**src/rtl/p2s_stream_arbiter_pkg.sv**
```systemverilog
// Shared definitions for the Par2Ser stream arbiter: FSM state encodings and
// the legal range of source counts.
package p2s_stream_arbiter_pkg;

    localparam int NUM_SRC_MIN = 2;
    localparam int NUM_SRC_MAX = 8;

    typedef enum logic {
        ST_IDLE = 1'b0,
        ST_LOCK = 1'b1
    } arb_state_e;

    function automatic logic num_src_ok(input int n);
        return (n >= NUM_SRC_MIN) && (n <= NUM_SRC_MAX);
    endfunction

endpackage

```
**src/rtl/p2s_stream_arbiter_rr_pick.sv**
```systemverilog
// rr_pick: combinational round-robin priority encoder. The search starts at
// ptr+1 and wraps, so the requester at ptr has the lowest priority.
// Written generically so other shared-resource arbiters can reuse it.
module rr_pick #(
    parameter int NUM_SRC = 4,
    parameter int IDX_W   = $clog2(NUM_SRC)
) (
    input  logic [NUM_SRC-1:0] req,
    input  logic [IDX_W-1:0]   ptr,
    output logic [IDX_W-1:0]   gnt_idx,
    output logic               gnt_any
);

    logic [IDX_W-1:0] hi_idx;
    logic [IDX_W-1:0] lo_idx;
    logic             hi_any;
    logic             lo_any;

    // Split requesters into those above ptr (searched first) and the rest;
    // descending scan with overwrite leaves the lowest index of each tier.
    always_comb begin
        hi_idx = '0;
        lo_idx = '0;
        hi_any = 1'b0;
        lo_any = 1'b0;
        for (int j = NUM_SRC - 1; j >= 0; j--) begin
            if (req[j]) begin
                if (j > int'(ptr)) begin
                    hi_idx = IDX_W'(j);
                    hi_any = 1'b1;
                end else begin
                    lo_idx = IDX_W'(j);
                    lo_any = 1'b1;
                end
            end
        end
    end

    assign gnt_any = hi_any | lo_any;
    assign gnt_idx = hi_any ? hi_idx : lo_idx;

endmodule

```
**src/rtl/p2s_stream_arbiter.sv**
```systemverilog
// p2s_stream_arbiter: frame-level round-robin arbiter that shares one Par2Ser
// serializer among NUM_SRC AXI-stream sources. A grant is held from the first
// beat to the tlast beat, so frames never interleave on the serializer input.
//
// Optional build macro P2S_ARB_PRIO0_EN: source 0 (pilot/control frames) wins
// every arbitration it requests; round-robin applies among the other sources
// and the pointer only moves on non-zero grants.
//
// state   | meaning
// --------+-----------------------------------------------------------
// ST_IDLE | no owner; arbitrate among s_vld, register winner
// ST_LOCK | grant_id owns the serializer until its tlast beat transfers
module p2s_stream_arbiter
    import p2s_stream_arbiter_pkg::*;
#(
    parameter  int NUM_SRC = 4,
    parameter  int WIDTH   = 8,
    localparam int IDX_W   = $clog2(NUM_SRC)
) (
    input  logic                     clk,
    input  logic                     rst_n,
    input  logic [NUM_SRC*WIDTH-1:0] s_data,
    input  logic [NUM_SRC-1:0]       s_vld,
    input  logic [NUM_SRC-1:0]       s_last,
    output logic [NUM_SRC-1:0]       s_rdy,
    output logic [WIDTH-1:0]         m_data,
    output logic                     m_vld,
    output logic                     m_last,
    input  logic                     m_rdy,
    output logic [IDX_W-1:0]         grant_id,
    output logic                     busy
);

    if (!num_src_ok(NUM_SRC)) begin : g_bad_num_src
        $error("p2s_stream_arbiter: NUM_SRC out of range");
    end

    arb_state_e       state_q, state_d;
    logic [IDX_W-1:0] ptr_q, ptr_d;
    logic [IDX_W-1:0] grant_q, grant_d;

    logic [NUM_SRC-1:0] rr_req;
    logic [IDX_W-1:0]   rr_idx;
    logic               rr_any;
    logic [IDX_W-1:0]   win_idx;
    logic               win_any;
    logic [WIDTH-1:0]   src_data [NUM_SRC];

    // Unpack the flat source data bus into one word per source.
    always_comb begin
        for (int j = 0; j < NUM_SRC; j++) begin
            src_data[j] = s_data[j*WIDTH +: WIDTH];
        end
    end

`ifdef P2S_ARB_PRIO0_EN
    assign rr_req = {s_vld[NUM_SRC-1:1], 1'b0};

    // Source 0 pre-empts the round-robin search whenever it is requesting.
    always_comb begin
        if (s_vld[0]) begin
            win_idx = '0;
            win_any = 1'b1;
        end else begin
            win_idx = rr_idx;
            win_any = rr_any;
        end
    end
`else
    assign rr_req  = s_vld;
    assign win_idx = rr_idx;
    assign win_any = rr_any;
`endif

    rr_pick #(
        .NUM_SRC (NUM_SRC),
        .IDX_W   (IDX_W)
    ) u_rr_pick (
        .req     (rr_req),
        .ptr     (ptr_q),
        .gnt_idx (rr_idx),
        .gnt_any (rr_any)
    );

    // State, fairness pointer and owner registers; reset favours source 0.
    always_ff @(posedge clk or negedge rst_n) begin
        if (!rst_n) begin
            state_q <= ST_IDLE;
            ptr_q   <= IDX_W'(NUM_SRC - 1);
            grant_q <= '0;
        end else begin
            state_q <= state_d;
            ptr_q   <= ptr_d;
            grant_q <= grant_d;
        end
    end

    // Next-state logic plus the combinational pass-through of the owner.
    always_comb begin
        state_d = state_q;
        ptr_d   = ptr_q;
        grant_d = grant_q;
        m_data  = '0;
        m_vld   = 1'b0;
        m_last  = 1'b0;
        s_rdy   = '0;
        unique case (state_q)
            ST_IDLE: begin
                if (win_any) begin
                    grant_d = win_idx;
                    state_d = ST_LOCK;
                end
            end
            ST_LOCK: begin
                m_data         = src_data[grant_q];
                m_vld          = s_vld[grant_q];
                m_last         = s_last[grant_q];
                s_rdy[grant_q] = m_rdy;
                if (s_vld[grant_q] && m_rdy && s_last[grant_q]) begin
                    state_d = ST_IDLE;
`ifdef P2S_ARB_PRIO0_EN
                    if (grant_q != '0) begin
                        ptr_d = grant_q;
                    end
`else
                    ptr_d = grant_q;
`endif
                end
            end
            default: state_d = ST_IDLE;
        endcase
    end

    assign grant_id = grant_q;
    assign busy     = (state_q == ST_LOCK);

endmodule

```
**config.mk**
```make
export PLATFORM = asap7
export DESIGN_NAME = p2s_stream_arbiter
export DESIGN_NICKNAME = d
export VERILOG_FILES = /design/src/rtl/p2s_stream_arbiter_pkg.sv /design/src/rtl/p2s_stream_arbiter_rr_pick.sv /design/src/rtl/p2s_stream_arbiter.sv
export SDC_FILE = /design/constraint.sdc
export NUM_CORES = 1
export LEC_CHECK = 0
export BUFFER_PORTS_ARGS = -buffer_cell BUFx2_ASAP7_75t_R
export CELL_PAD_IN_SITES_DETAIL_PLACEMENT = 1
export CELL_PAD_IN_SITES_GLOBAL_PLACEMENT = 1
export CORE_ASPECT_RATIO = 1.75
export CORE_MARGIN = 1.2
export CORE_UTILIZATION = 32
export CORNER = BC
export CTS_CLUSTER_DIAMETER = 40
export CTS_CLUSTER_SIZE = 25
export DETAILED_ROUTE_END_ITERATION = 10
export MAX_ROUTING_LAYER = M5
export PLACE_DENSITY = 0.95
export SETUP_SLACK_MARGIN = 2.0
export SYNTH_ARGS = -nofsm -noshare
export SYNTH_HDL_FRONTEND = slang
export SYNTH_SLANG_ARGS = --single-unit
```
**constraint.sdc**
```tcl
# times in ps, capacitances in fF
create_clock -name clk -period 310 [get_ports clk]
set_input_delay 31 -clock clk [delete_from_list [all_inputs] [get_ports clk]]
set_output_delay 31 -clock clk [all_outputs]
set_load 0.5 [all_outputs]
```
-- Word level (Yosys, flattened, before mapping)
Index checks and enable logic that the tools add are counted.
- output and inout bits: 17
- register bits after elaboration: 5
- input port bits: 43
- logic and storage cells: 61
- magnitude comparators: 6
- muxes and demuxes: 43
- bitwise operators: 4
- reduce and logical (&&, ||, !) cells: 5
- operator list (operator ; number):
    $mux W2 ; 14
    $mux W8 ; 3
    $mux W1 ; 20
    $bmux W8 S2 ; 1
    $and A4 B4 Y4 ; 1
    $bmux W1 S2 ; 2
    $gt A2 B2 Y1 const A ; 2
    $mux W4 ; 1
    $reduce_and A2 Y1 ; 2
    $ge A3 B3 Y1 const B ; 1
    $logic_and A1 B1 Y1 ; 3
    $lt A2 B3 Y1 const B ; 1
    $not A2 Y3 ; 1
    $demux W1 S2 ; 1
    $ge A2 B1 Y1 const B ; 1
    $gt A1 B2 Y1 const A ; 1
    $pmux W1 S2 ; 1
    $not A1 Y1 ; 1
    $or A1 B1 Y1 ; 1

-- Logic depth before layout (Yosys ltp)
Gate-level depths: netlist of run 1.
- word-level depth: 11
- mapped depth: 6
- gate-level depth less buffers: 5

-- Cells and area by module
Synthesis of run 1 repeated with hierarchy kept, for this count alone.
- cells, all modules: 117
- area total of the unflattened synthesis: 12.087 um^2
- by module, submodules not included (module ; area an instance (um^2) ; cells an instance ; times used ; sequential area each (um^2)):
    p2s_stream_arbiter ; 10.585 ; 100 ; 1 ; 1.895
    rr_pick ; 1.502 ; 17 ; 1 ; 0.000

-- Worst setup path before layout of run 1
OpenSTA, ideal clock, no wires.
- path kind: reg2out
- from: reg grant_q[0], in the netlist grant_id[0]
- to: out m_data[7]
- data arrival time: 153.9 ps
- buffers on the path: 3
- cell stages (with the launch flop): 7
- setup slack: 125.1 ps
- data required time: 279.0 ps
- cells stage by stage: DFFASRHQNx1 -> BUFx6f -> BUFx2 -> BUFx2 -> AND2x2 -> AO21x1 -> OA211x2
- word-level cells in the longest chain between the ends: 5
- RTL lines (item ; line ; RTL):
    start: declaration ; p2s_stream_arbiter.sv:40 ; logic [IDX_W-1:0] grant_q, grant_d;
    start signal: assignment ; p2s_stream_arbiter.sv:94 ; grant_q <= grant_d;
    $not A2 Y3 (not written as such) ; p2s_stream_arbiter.sv:115 ; m_data = src_data[grant_q];
    $bmux W8 S2 ; p2s_stream_arbiter.sv:115 ;
    $mux W8 (not written as such) (2 in a row) ; p2s_stream_arbiter.sv:115 ;
    $mux W8 ; p2s_stream_arbiter.sv:107 ; unique case (state_q)
    end: declaration ; p2s_stream_arbiter.sv:26 ; output logic [WIDTH-1:0] m_data,
Every way passes these cells. The select of a mux whose other input is x is not followed.

-- Worst setup path after layout of run 1
- from: reg grant_q[0], in the netlist grant_id[0]
- to: out m_data[0]
The elaborated chain is that of the path after synthesis.

==> impl_metrics.csv, run 1 <==
group,metric,value,unit
layout,layout.cells.non_filler,230,
yosys,synth_seq_area_share,16.9,%
yosys,synth_comb_area_leader,"compound AO/OA/AOI/OAI gates",
die,io_pins,60,
clock_network,path_clk_slew,9,ps
sta,timing.slew.headroom,68.6,%
global_routing,grt_pass1_wl,635,um
yosys,syn_area,11.2,um^2
layout,mostFrequentLayoutCells,"BUFx2 (64), AO21x1 (21), AND2x2 (18), INVx1 (13), OA211x2 (13)",
yosys,yosys_warnings,1,
clock_network,numCtsBuffers,3,
min_path,hold_class,"in2async",
setup_path,cpPeakStageDelay,50,ps
clock_network,cts_sinks,5,
sta,tightest_slew,100,ps
yosys,synth_compound_area_share,36.4,%
power_and_ir_drop,p_per_area,24200,nW/um^2
clock_network,tritoncts,"done",
place,dpl-instance-area,16.8,um^2
clock_network,clockBufferDepth,2,
clock_network,clk_latency,27,ps
layout,area_growth,52.6,%
place,place.gp.congestion,0.536,
layout,final_common_cell,"BUFx2",
setup_path,crit_slowest_cell,"INVx1",
place,dp_hpwl,351,um
sta,clock_skew,0.958,ps
die,die_w,6.88,um
setup_path,rr_startpoint,"grant_id[1]$_DFFE_PN0P_",
yosys,ys_ff_latch,5,
detailed_routing,ant_nets,0,
sta,fin_crit,269,ps
detailed_routing,firstDrtPassIters,3,
power_and_ir_drop,vdd_drop_max,5.28,mV
sta,final.setup.tns,0,ps
setup_path,worstSetupPathType,"reg2out",
setup_path,start_kind,"register",
sta,rsz0062_at_grt,"false",
clock_network,htree_levels,1,
clock_network,cts-root-buf,"BUFx2",
layout,nNetsFinal,218,
detailed_routing,vias,1256,
setup_path,crit_chain,"BUFx3, INVx1, AO21x1, OR2x2, OA211x2, BUFx2",
flow_run,drv_cap,0,
die,initial_core_util,33.5,%
die,fp.coreArea,33.5,um^2
layout,num_antenna_cells,0,
setup_path,required,279,ps
die,dieArea,70.4,um^2
sta,fmax,3720,MHz
setup_path,r2r_slack,57,ps
sta,slew_viol_final,0,
place,dp_cells,225,
yosys,synthSimpleGateAreaFrac,35.5,%
power_and_ir_drop,leakagePower,9.99,nW
layout,final_cell_area,17.1,um^2
sta,finalSetupViolations,0,
yosys,synth-xor-area-share,0,%
detailed_routing,vias_per_cell,5.46,
detailed_routing,drt_wl_total,402,um
setup_path,critPathArrivalTime,238,ps
global_routing,grt_pass1_vias,1394,
yosys,synthAdderAreaFrac,0,%
layout,post-route-util,51.2,%
clock_network,cts-resized-gates,0,
die,die_h,10.2,um
yosys,syn_inst,113,
sta,fin_crit_sh,86.7,%
run_status,status,"complete, no violations",
setup_path,r2r_end,"ptr_q[0]$_DFFE_PN1P_",
yosys,synthDistinctLibCells,17,
global_routing,grt_max_degree,29,
setup_path,reg2reg_depth,5,
global_routing,grtUsageTotal,9.43,%
detailed_routing,drt_iter0_drc,20,
setup_path,cp_max_fo,28,
detailed_routing,remaining_drc_errors,0,
place,port-buffer-count,59,
layout,drive_gt1_share,63.2,%
setup_path,end_kind,"output port",
yosys,syn_avg_cell_area,0.0994,um^2
global_routing,grt_overflow,0,
sta,hold_viol,0,
die,num_rows,28,
clock_network,cts_setup_buffers,0,
detailed_routing,avgRoutedWirePerCell,1.75,um
==> layer usage <==
| metal | global-route usage (%) | up-vias | wire length (um) | share of wire [%] |
|---|---|---|---|---|
| M7 | - | - | 0 | 0 |
| M6 | - | 0 | 0 | 0 |
| M5 | 3.53 | 0 | 28 | 7.0 |
| M4 | 4.67 | 35 | 51 | 13 |
| M3 | 17.1 | 99 | 217 | 54 |
| M2 | 9.94 | 620 | 105 | 26 |
| M1 | - | 502 | - | - |
==> sequential cells by signal (all words and copies together), names as in the netlist <==
signal,count
grant_id,2
ptr_q,2
busy,1
==> cell usage after synthesis <==
library cell	count	area [um^2]
DFFASRHQNx1	5	1.90
INVx1	13	0.569
AO32x1	1	0.117
OA21x2	6	0.612
BUFx6f	1	0.146
NAND2x1	8	0.700
OR4x1	1	0.102
TIEHIx1	1	0.0437
AND2x2	18	1.57
BUFx2	7	0.510
AO21x1	21	1.84
NOR2x1	1	0.0875
OA211x2	13	1.52
OR3x1	4	0.350
AND3x1	4	0.350
OR5x1	1	0.117
OR2x2	8	0.700
==> kinds of logic (layout without fill, tap and decap cells) <==
logic type,after synthesis,in the layout
DFF,5,5
AOI/OAI and AO/OA,41,41
and+or+nand+nor,45,45
other,1,5
buffers and inverters,21,78
==> worst max path at each step <==
stage | startpoint | to | slack [ps]
floorplan | grant_id[0]$_DFFE_PN0P_ | m_data[7] | 125
global placement | grant_id[1]$_DFFE_PN0P_ | ptr_q[1]$_DFFE_PN1P_ | 71
detailed placement | grant_id[1]$_DFFE_PN0P_ | ptr_q[0]$_DFFE_PN1P_ | 65
CTS | grant_id[0]$_DFFE_PN0P_ | m_data[0] | 41
global route | grant_id[0]$_DFFE_PN0P_ | m_data[4] | 30
finish | grant_id[0]$_DFFE_PN0P_ | m_data[0] | 41
==> per-stage QoR <==
step                total power, mW  worst slack, ps  hold WS (ps)
detailed placement            0.387             64.6          32.1
finish                        0.415             41.3          10.0
global route                  0.434             30.4          8.95
floorplan                     0.307              125          5.21
global placement              0.379             71.2          31.9
CTS                           0.418             41.1          9.76
==> where the power goes <==
group	switching (mW)	internal, mW	total [mW]
Sequential	0.0197	0.0426	0.0623
Clock	0.0108	0.0169	0.0277
Combinational	0.132	0.193	0.325
Total	0.162	0.253	0.415
==> critical path, delay by kind of cell (launching register included) <==
family | cells | cell delay, ps
flip-flops | 1 | 38
AO/OA/AOI/OAI | 2 | 55
buffers and inverters | 3 | 94
AND/OR/NAND/NOR | 1 | 16
==> layout make-up <==
class | instances | area [um^2]
clock buffer | 4 | 0.292
fill | 288 | 16.3
inverter | 13 | 0.569
multi-input combinational | 86 | 8.06
sequential | 5 | 1.90
tap | 56 | 1.63
tie | 5 | 0.219
timing repair buffer | 61 | 4.46
==> timing repair <==
action,CTS,global route
setup endpoints to repair,0,0
endpoints found under the hold margin,3,0
hold buffers,1,0
Note: power is estimated with default switching activity, not from simulation.
==> inputs of run 2 (changes only) <==
==> constraint.sdc (replaced) <==
# times in ps, capacitances in fF
create_clock -name clk -period 310 [get_ports clk]
set_input_delay 31 -clock clk [delete_from_list [all_inputs] [get_ports clk]]
set_output_delay 31 -clock clk [all_outputs]
set_load 5 [all_outputs]
==> run 2 against run 1 <==
Net effect:
- sequential power is 1% higher
- via count is 1.1% lower
- total power is 19% higher
- clock skew hardly changed
- register-to-register slack better by 3 ps
- global-route usage is 0.68 points lower
- worst setup slack better by 5.3 ps
- non-clock buffer count stayed put
- critical path depth is 1 lower
- critical endpoint is now m_vld
==> impl_metrics.csv, run 2 (synthesis gave the netlist of run 1 again) <==
group,metric,value,unit
layout,drive_gt1_share,63.2,%
setup_path,start_kind,"register",
sta,finalSetupViolations,0,
place,post-place-ws,64.9,ps
clock_network,numCtsBuffers,3,
clock_network,clk_latency,26,ps
sta,hold_viol,0,
clock_network,htree_levels,1,
sta,hold_slack,11.5,ps
setup_path,cp_max_fo,14,
layout,num_antenna_cells,0,
clock_network,cts_sinks,5,
die,initial_core_util,33.5,%
clock_network,clockBufferDepth,2,
die,fp.coreArea,33.5,um^2
detailed_routing,ant_nets,0,
global_routing,grt_pass1_vias,1388,
layout,final_common_cell,"BUFx2",
layout,mostFrequentLayoutCells,"BUFx2 (64), AO21x1 (21), AND2x2 (18), INVx1 (13), OA211x2 (13)",
setup_path,crit_top_cell,"INVx1",
setup_path,r2r_end,"ptr_q[0]$_DFFE_PN1P_",
sta,fin_crit_sh,85.0,%
sta,rsz0062_at_grt,"false",
setup_path,reg2reg_depth,5,
min_path,hold_class,"in2async",
sta,slew_viol_final,0,
die,dieArea,70.4,um^2
clock_network,path_clk_slew,9,ps
sta,final.setup.tns,0,ps
die,num_rows,28,
clock_network,cts-root-buf,"BUFx2",
power_and_ir_drop,leakagePower,9.99,nW
layout,nNetsFinal,218,
setup_path,required,279,ps
detailed_routing,dr_wl_m4,52,um
global_routing,grt_pass1_wl,602,um
detailed_routing,drt_wl_total,381,um
setup_path,worstSetupPathType,"reg2out",
setup_path,rr_startpoint,"grant_id[1]$_DFFE_PN0P_",
die,io_pins,60,
clock_network,cts_setup_buffers,0,
layout,fill_cells,298,
setup_path,end_kind,"output port",
global_routing,grtUsageTotal,8.76,%
global_routing,grt_overflow,0,
sta,tightest_slew,98.9,ps
sta,setup_ws,46.6,ps
place,dp_hpwl,345,um
power_and_ir_drop,vdd_drop_max,6.54,mV
global_routing,grt_max_degree,28,
flow_run,drv_cap,0,
setup_path,crit_slowest_cell,"DFFASRHQNx1",
run_status,status,"complete, no violations",
sta,fmax,3800,MHz
setup_path,crit_chain,"INVx1, OA211x2, OR3x1, INVx1, BUFx2",
sta,timing.slew.headroom,69.1,%
place,place.gp.congestion,0.541,
detailed_routing,vias,1242,
setup_path,cpPeakStageDelay,67,ps
setup_path,critPathArrivalTime,232,ps
layout,area_growth,52.6,%
detailed_routing,wl_m2,98,um
detailed_routing,firstDrtPassIters,2,
clock_network,tritoncts,"done",
setup_path,worst-path-buf-inv,3,
setup_path,r2r_slack,61,ps
detailed_routing,drt_iter0_drc,23,
detailed_routing,wl_m3,201,um
place,port-buffer-count,59,
sta,clock_skew,0.960,ps
setup_path,critPathTopFamily,"buffers and inverters",
detailed_routing,vias_per_cell,5.40,
detailed_routing,avgRoutedWirePerCell,1.66,um
die,die_w,6.88,um
detailed_routing,remaining_drc_errors,0,
power_and_ir_drop,p_per_area,28900,nW/um^2
die,die_h,10.2,um
sta,fin_crit,263,ps
run 2: per-layer routing:
layer	GRT usage, %	vias to the layer above	share of wire (%)
M1	-	502	-
M2	8.72	620	26
M5	3.17	0	7.6
M4	5.08	35	14
M7	-	-	0
M6	-	0	0
M3	15.8	85	53
run 2: worst register-to-register path: stages (launching register included):
cell         delay, ps
DFFASRHQNx1         67
INVx1               44
OA211x2             48
OR5x1               46
NAND2x1             14
OA21x2              17
run 2: cell type report:
class / count / area, um^2 / share of cell area (%)
sequential: 5 / 1.90 / 11.1
inverter: 13 / 0.569 / 3.32
tie: 5 / 0.219 / 1.28
timing repair buffer: 61 / 4.46 / 26.0
tap: 56 / 1.63 / 9.53
multi-input combinational: 86 / 8.06 / 47.1
clock buffer: 4 / 0.292 / 1.70
run 2: worst max path at each step:
stage,start,endpoint,slack (ps),cells after the start
2_1_floorplan,grant_id[0]$_DFFE_PN0P_,m_data[0],116,6
6_report,grant_id[1]$_DFFE_PN0P_,m_vld,47,5
3_5_place_dp,grant_id[1]$_DFFE_PN0P_,ptr_q[0]$_DFFE_PN1P_,65,5
3_3_place_gp,grant_id[1]$_DFFE_PN0P_,ptr_q[1]$_DFFE_PN1P_,71,5
5_1_grt,grant_id[1]$_DFFE_PN0P_,m_vld,36,5
4_1_cts,grant_id[1]$_DFFE_PN0P_,m_vld,47,5
run 2: report_power, final:
part	switching (mW)	internal (mW)	leakage [nW]
clock	0.00960	0.0169	0.174
combinational	0.209	0.195	9.21
sequential	0.0204	0.0426	0.608
total	0.239	0.255	9.99
run 2: timing repair:
| action | 4_1_cts | 5_1_grt |
|---|---|---|
| hold buffers | 0 | 1 |
| hold endpoints to repair | 0 | 3 |
| resized for setup | 0 | 0 |
run 2: stage by stage:
step	utilization (%)	power, mW	cell area, um^2	cells
after CTS	51.0	0.498	17.1	229
final	51.2	0.494	17.1	230
after floorplan	-	0.393	11.4	117
after global placement	50.1	0.464	16.8	225
after global routing	51.2	0.513	17.1	230
after detailed placement	50.1	0.471	16.8	225
==> inputs of run 3 (changes only) <==
--- a/config.mk
+++ b/config.mk
@@ -10,13 +10,13 @@
 export CELL_PAD_IN_SITES_GLOBAL_PLACEMENT = 1
 export CORE_ASPECT_RATIO = 1.75
 export CORE_MARGIN = 1.2
-export CORE_UTILIZATION = 32
+export CORE_UTILIZATION = 29
 export CORNER = BC
 export CTS_CLUSTER_DIAMETER = 40
 export CTS_CLUSTER_SIZE = 25
 export DETAILED_ROUTE_END_ITERATION = 10
 export MAX_ROUTING_LAYER = M5
-export PLACE_DENSITY = 0.95
+export PLACE_DENSITY = 0.91
 export SETUP_SLACK_MARGIN = 2.0
 export SYNTH_ARGS = -nofsm -noshare
 export SYNTH_HDL_FRONTEND = slang
==> constraint.sdc (replaced) <==
# times in ps, capacitances in fF
create_clock -name clk -period 270 [get_ports clk]
set_input_delay 27 -clock clk [delete_from_list [all_inputs] [get_ports clk]]
set_output_delay 27 -clock clk [all_outputs]
set_load 5 [all_outputs]
==> run 3 against run 2 <==
Net effect:
- global-route usage shrank 0.64 points
- count of clock-buffer cells in the layout is the same
- hold slack worse by 4.0 ps
- sequential cell count stayed put
==> impl_metrics.csv, run 3 (synthesis gave the netlist of run 1 again) <==
group,metric,value,unit
clock_network,cts-resized-gates,0,
setup_path,end_kind,"output port",
layout,final_common_cell,"BUFx2",
layout,mostFrequentLayoutCells,"BUFx2 (64), AO21x1 (21), AND2x2 (18), INVx1 (13), OA211x2 (13)",
power_and_ir_drop,leakagePower,10.1,nW
global_routing,grtUsageTotal,8.12,%
clock_network,clk_latency,26,ps
global_routing,grt_overflow,0,
global_routing,m4_usage,3.17,%
clock_network,tritoncts,"done",
sta,finalSetupViolations,0,
layout,nNetsFinal,219,
min_path,hold_class,"in2async",
clock_network,clockBufferDepth,2,
layout,drive_gt1_share,63.4,%
detailed_routing,vias,1244,
die,dieArea,75.5,um^2
sta,hold_slack,7.49,ps
setup_path,worstSetupPathType,"reg2out",
place,port-buffer-count,59,
place,place.gp.congestion,0.508,
sta,fin_crit_sh,88.5,%
die,die_h,10.6,um
die,initial_core_util,30.9,%
sta,clock_skew,1.14,ps
detailed_routing,drt_wl_total,378,um
sta,rsz0062_at_grt,"false",
sta,slew_viol_final,0,
clock_network,cts_setup_buffers,0,
die,die_w,7.10,um
detailed_routing,remaining_drc_errors,0,
global_routing,busiest_layer,"M3",
clock_network,path_clk_slew,9,ps
setup_path,cp_max_fo,25,
die,num_rows,29,
sta,tightest_slew,98.6,ps
power_and_ir_drop,p_per_area,33000,nW/um^2
global_routing,use_m2,11.1,%
sta,hold_viol,0,
sta,final.setup.tns,0,ps
power_and_ir_drop,vdd_drop_max,8.92,mV
detailed_routing,drt_iter0_drc,46,
setup_path,critPathArrivalTime,212,ps
sta,timing.slew.headroom,69.2,%
global_routing,m3_usage,13.7,%
layout,area_growth,53.9,%
global_routing,grt_pass1_wl,607,um
layout,num_antenna_cells,0,
power_and_ir_drop,power.total,0.571,mW
setup_path,required,243,ps
sta,fin_crit,239,ps
detailed_routing,vias_per_cell,5.34,
setup_path,reg2reg_depth,6,
die,io_pins,60,
flow_run,drv_cap,0,
die,fp.coreArea,36.4,um^2
place,dp_hpwl,330,um
global_routing,grt_pass1_vias,1340,
global_routing,grt_max_degree,26,
clock_network,cts_sinks,5,
setup_path,start_kind,"register",
clock_network,numCtsBuffers,3,
clock_network,cts-root-buf,"BUFx2",
run_status,status,"complete, no violations",
detailed_routing,firstDrtPassIters,2,
detailed_routing,avgRoutedWirePerCell,1.62,um
detailed_routing,ant_nets,0,
clock_network,htree_levels,1,
sta,fmax,4180,MHz
-- run 3: changes by cell type in the layout (fill, tap and decap cells not counted) --
cell	previous run	this run
BUFx3	1	2
-- run 3: worst paths after layout --
kind | endpoint | slack (ps) | from
setup reg to reg | ptr_q[0]$_DFFE_PN1P_ | 60 | grant_id[0]$_DFFE_PN0P_
max in group asynchronous | ptr_q[0]$_DFFE_PN1P_ | 244 | rst_n
min in group clk | grant_id[1]$_DFFE_PN0P_ | 40 | s_vld[2]
hold / removal | grant_id[1]$_DFFE_PN0P_ | 7 | rst_n
setup / recovery | m_data[5] | 31 | grant_id[0]$_DFFE_PN0P_
hold reg to reg | ptr_q[1]$_DFFE_PN1P_ | 58 | ptr_q[1]$_DFFE_PN1P_
-- run 3: report_power, final --
| part | switching [mW] | internal (mW) | leakage (nW) |
|---|---|---|---|
| registers | 0.0177 | 0.0489 | 0.608 |
| logic | 0.247 | 0.226 | 9.30 |
| clock network | 0.0111 | 0.0194 | 0.174 |
-- run 3: critical path: stages (launching register included) --
cell	delay, ps
DFFASRHQNx1	48
BUFx3	31
AND2x2	25
AO21x1	15
OR2x2	16
OA211x2	25
BUFx2	20
-- run 3: area by class of cell --
type | instances | area (um^2)
fill | 318 | 19.1
multi-input combinational | 86 | 8.06
timing repair buffer | 62 | 4.55
sequential | 5 | 1.90
tap | 58 | 1.69
inverter | 13 | 0.569
clock buffer | 4 | 0.292
tie | 5 | 0.219
-- run 3: per-stage QoR --
stage | utilization, % | cell area, um^2 | std cells | setup slack, ps
floorplan | - | 11.4 | 117 | 80.4
global placement | 46.5 | 16.9 | 228 | 65.0
detailed placement | 46.5 | 16.9 | 228 | 61.3
CTS | 47.5 | 17.3 | 233 | 32.9
global route | 47.5 | 17.3 | 233 | 22.5
finish | 47.5 | 17.3 | 233 | 31.0
-- run 3: routing by layer --
metal | share of wire [%] | wire length [um] | up-vias
M6 | 0 | 0 | 0
M1 | - | - | 504
M4 | 9.5 | 36 | 25
M2 | 32 | 120 | 632
M5 | 5.8 | 22 | 0
M7 | 0 | 0 | -
M3 | 53 | 199 | 83
-- run 3: what timing repair did --
action	CTS	global route
setup endpoints to repair	0	0
hold buffers	1	0
endpoints found under the hold margin	3	0
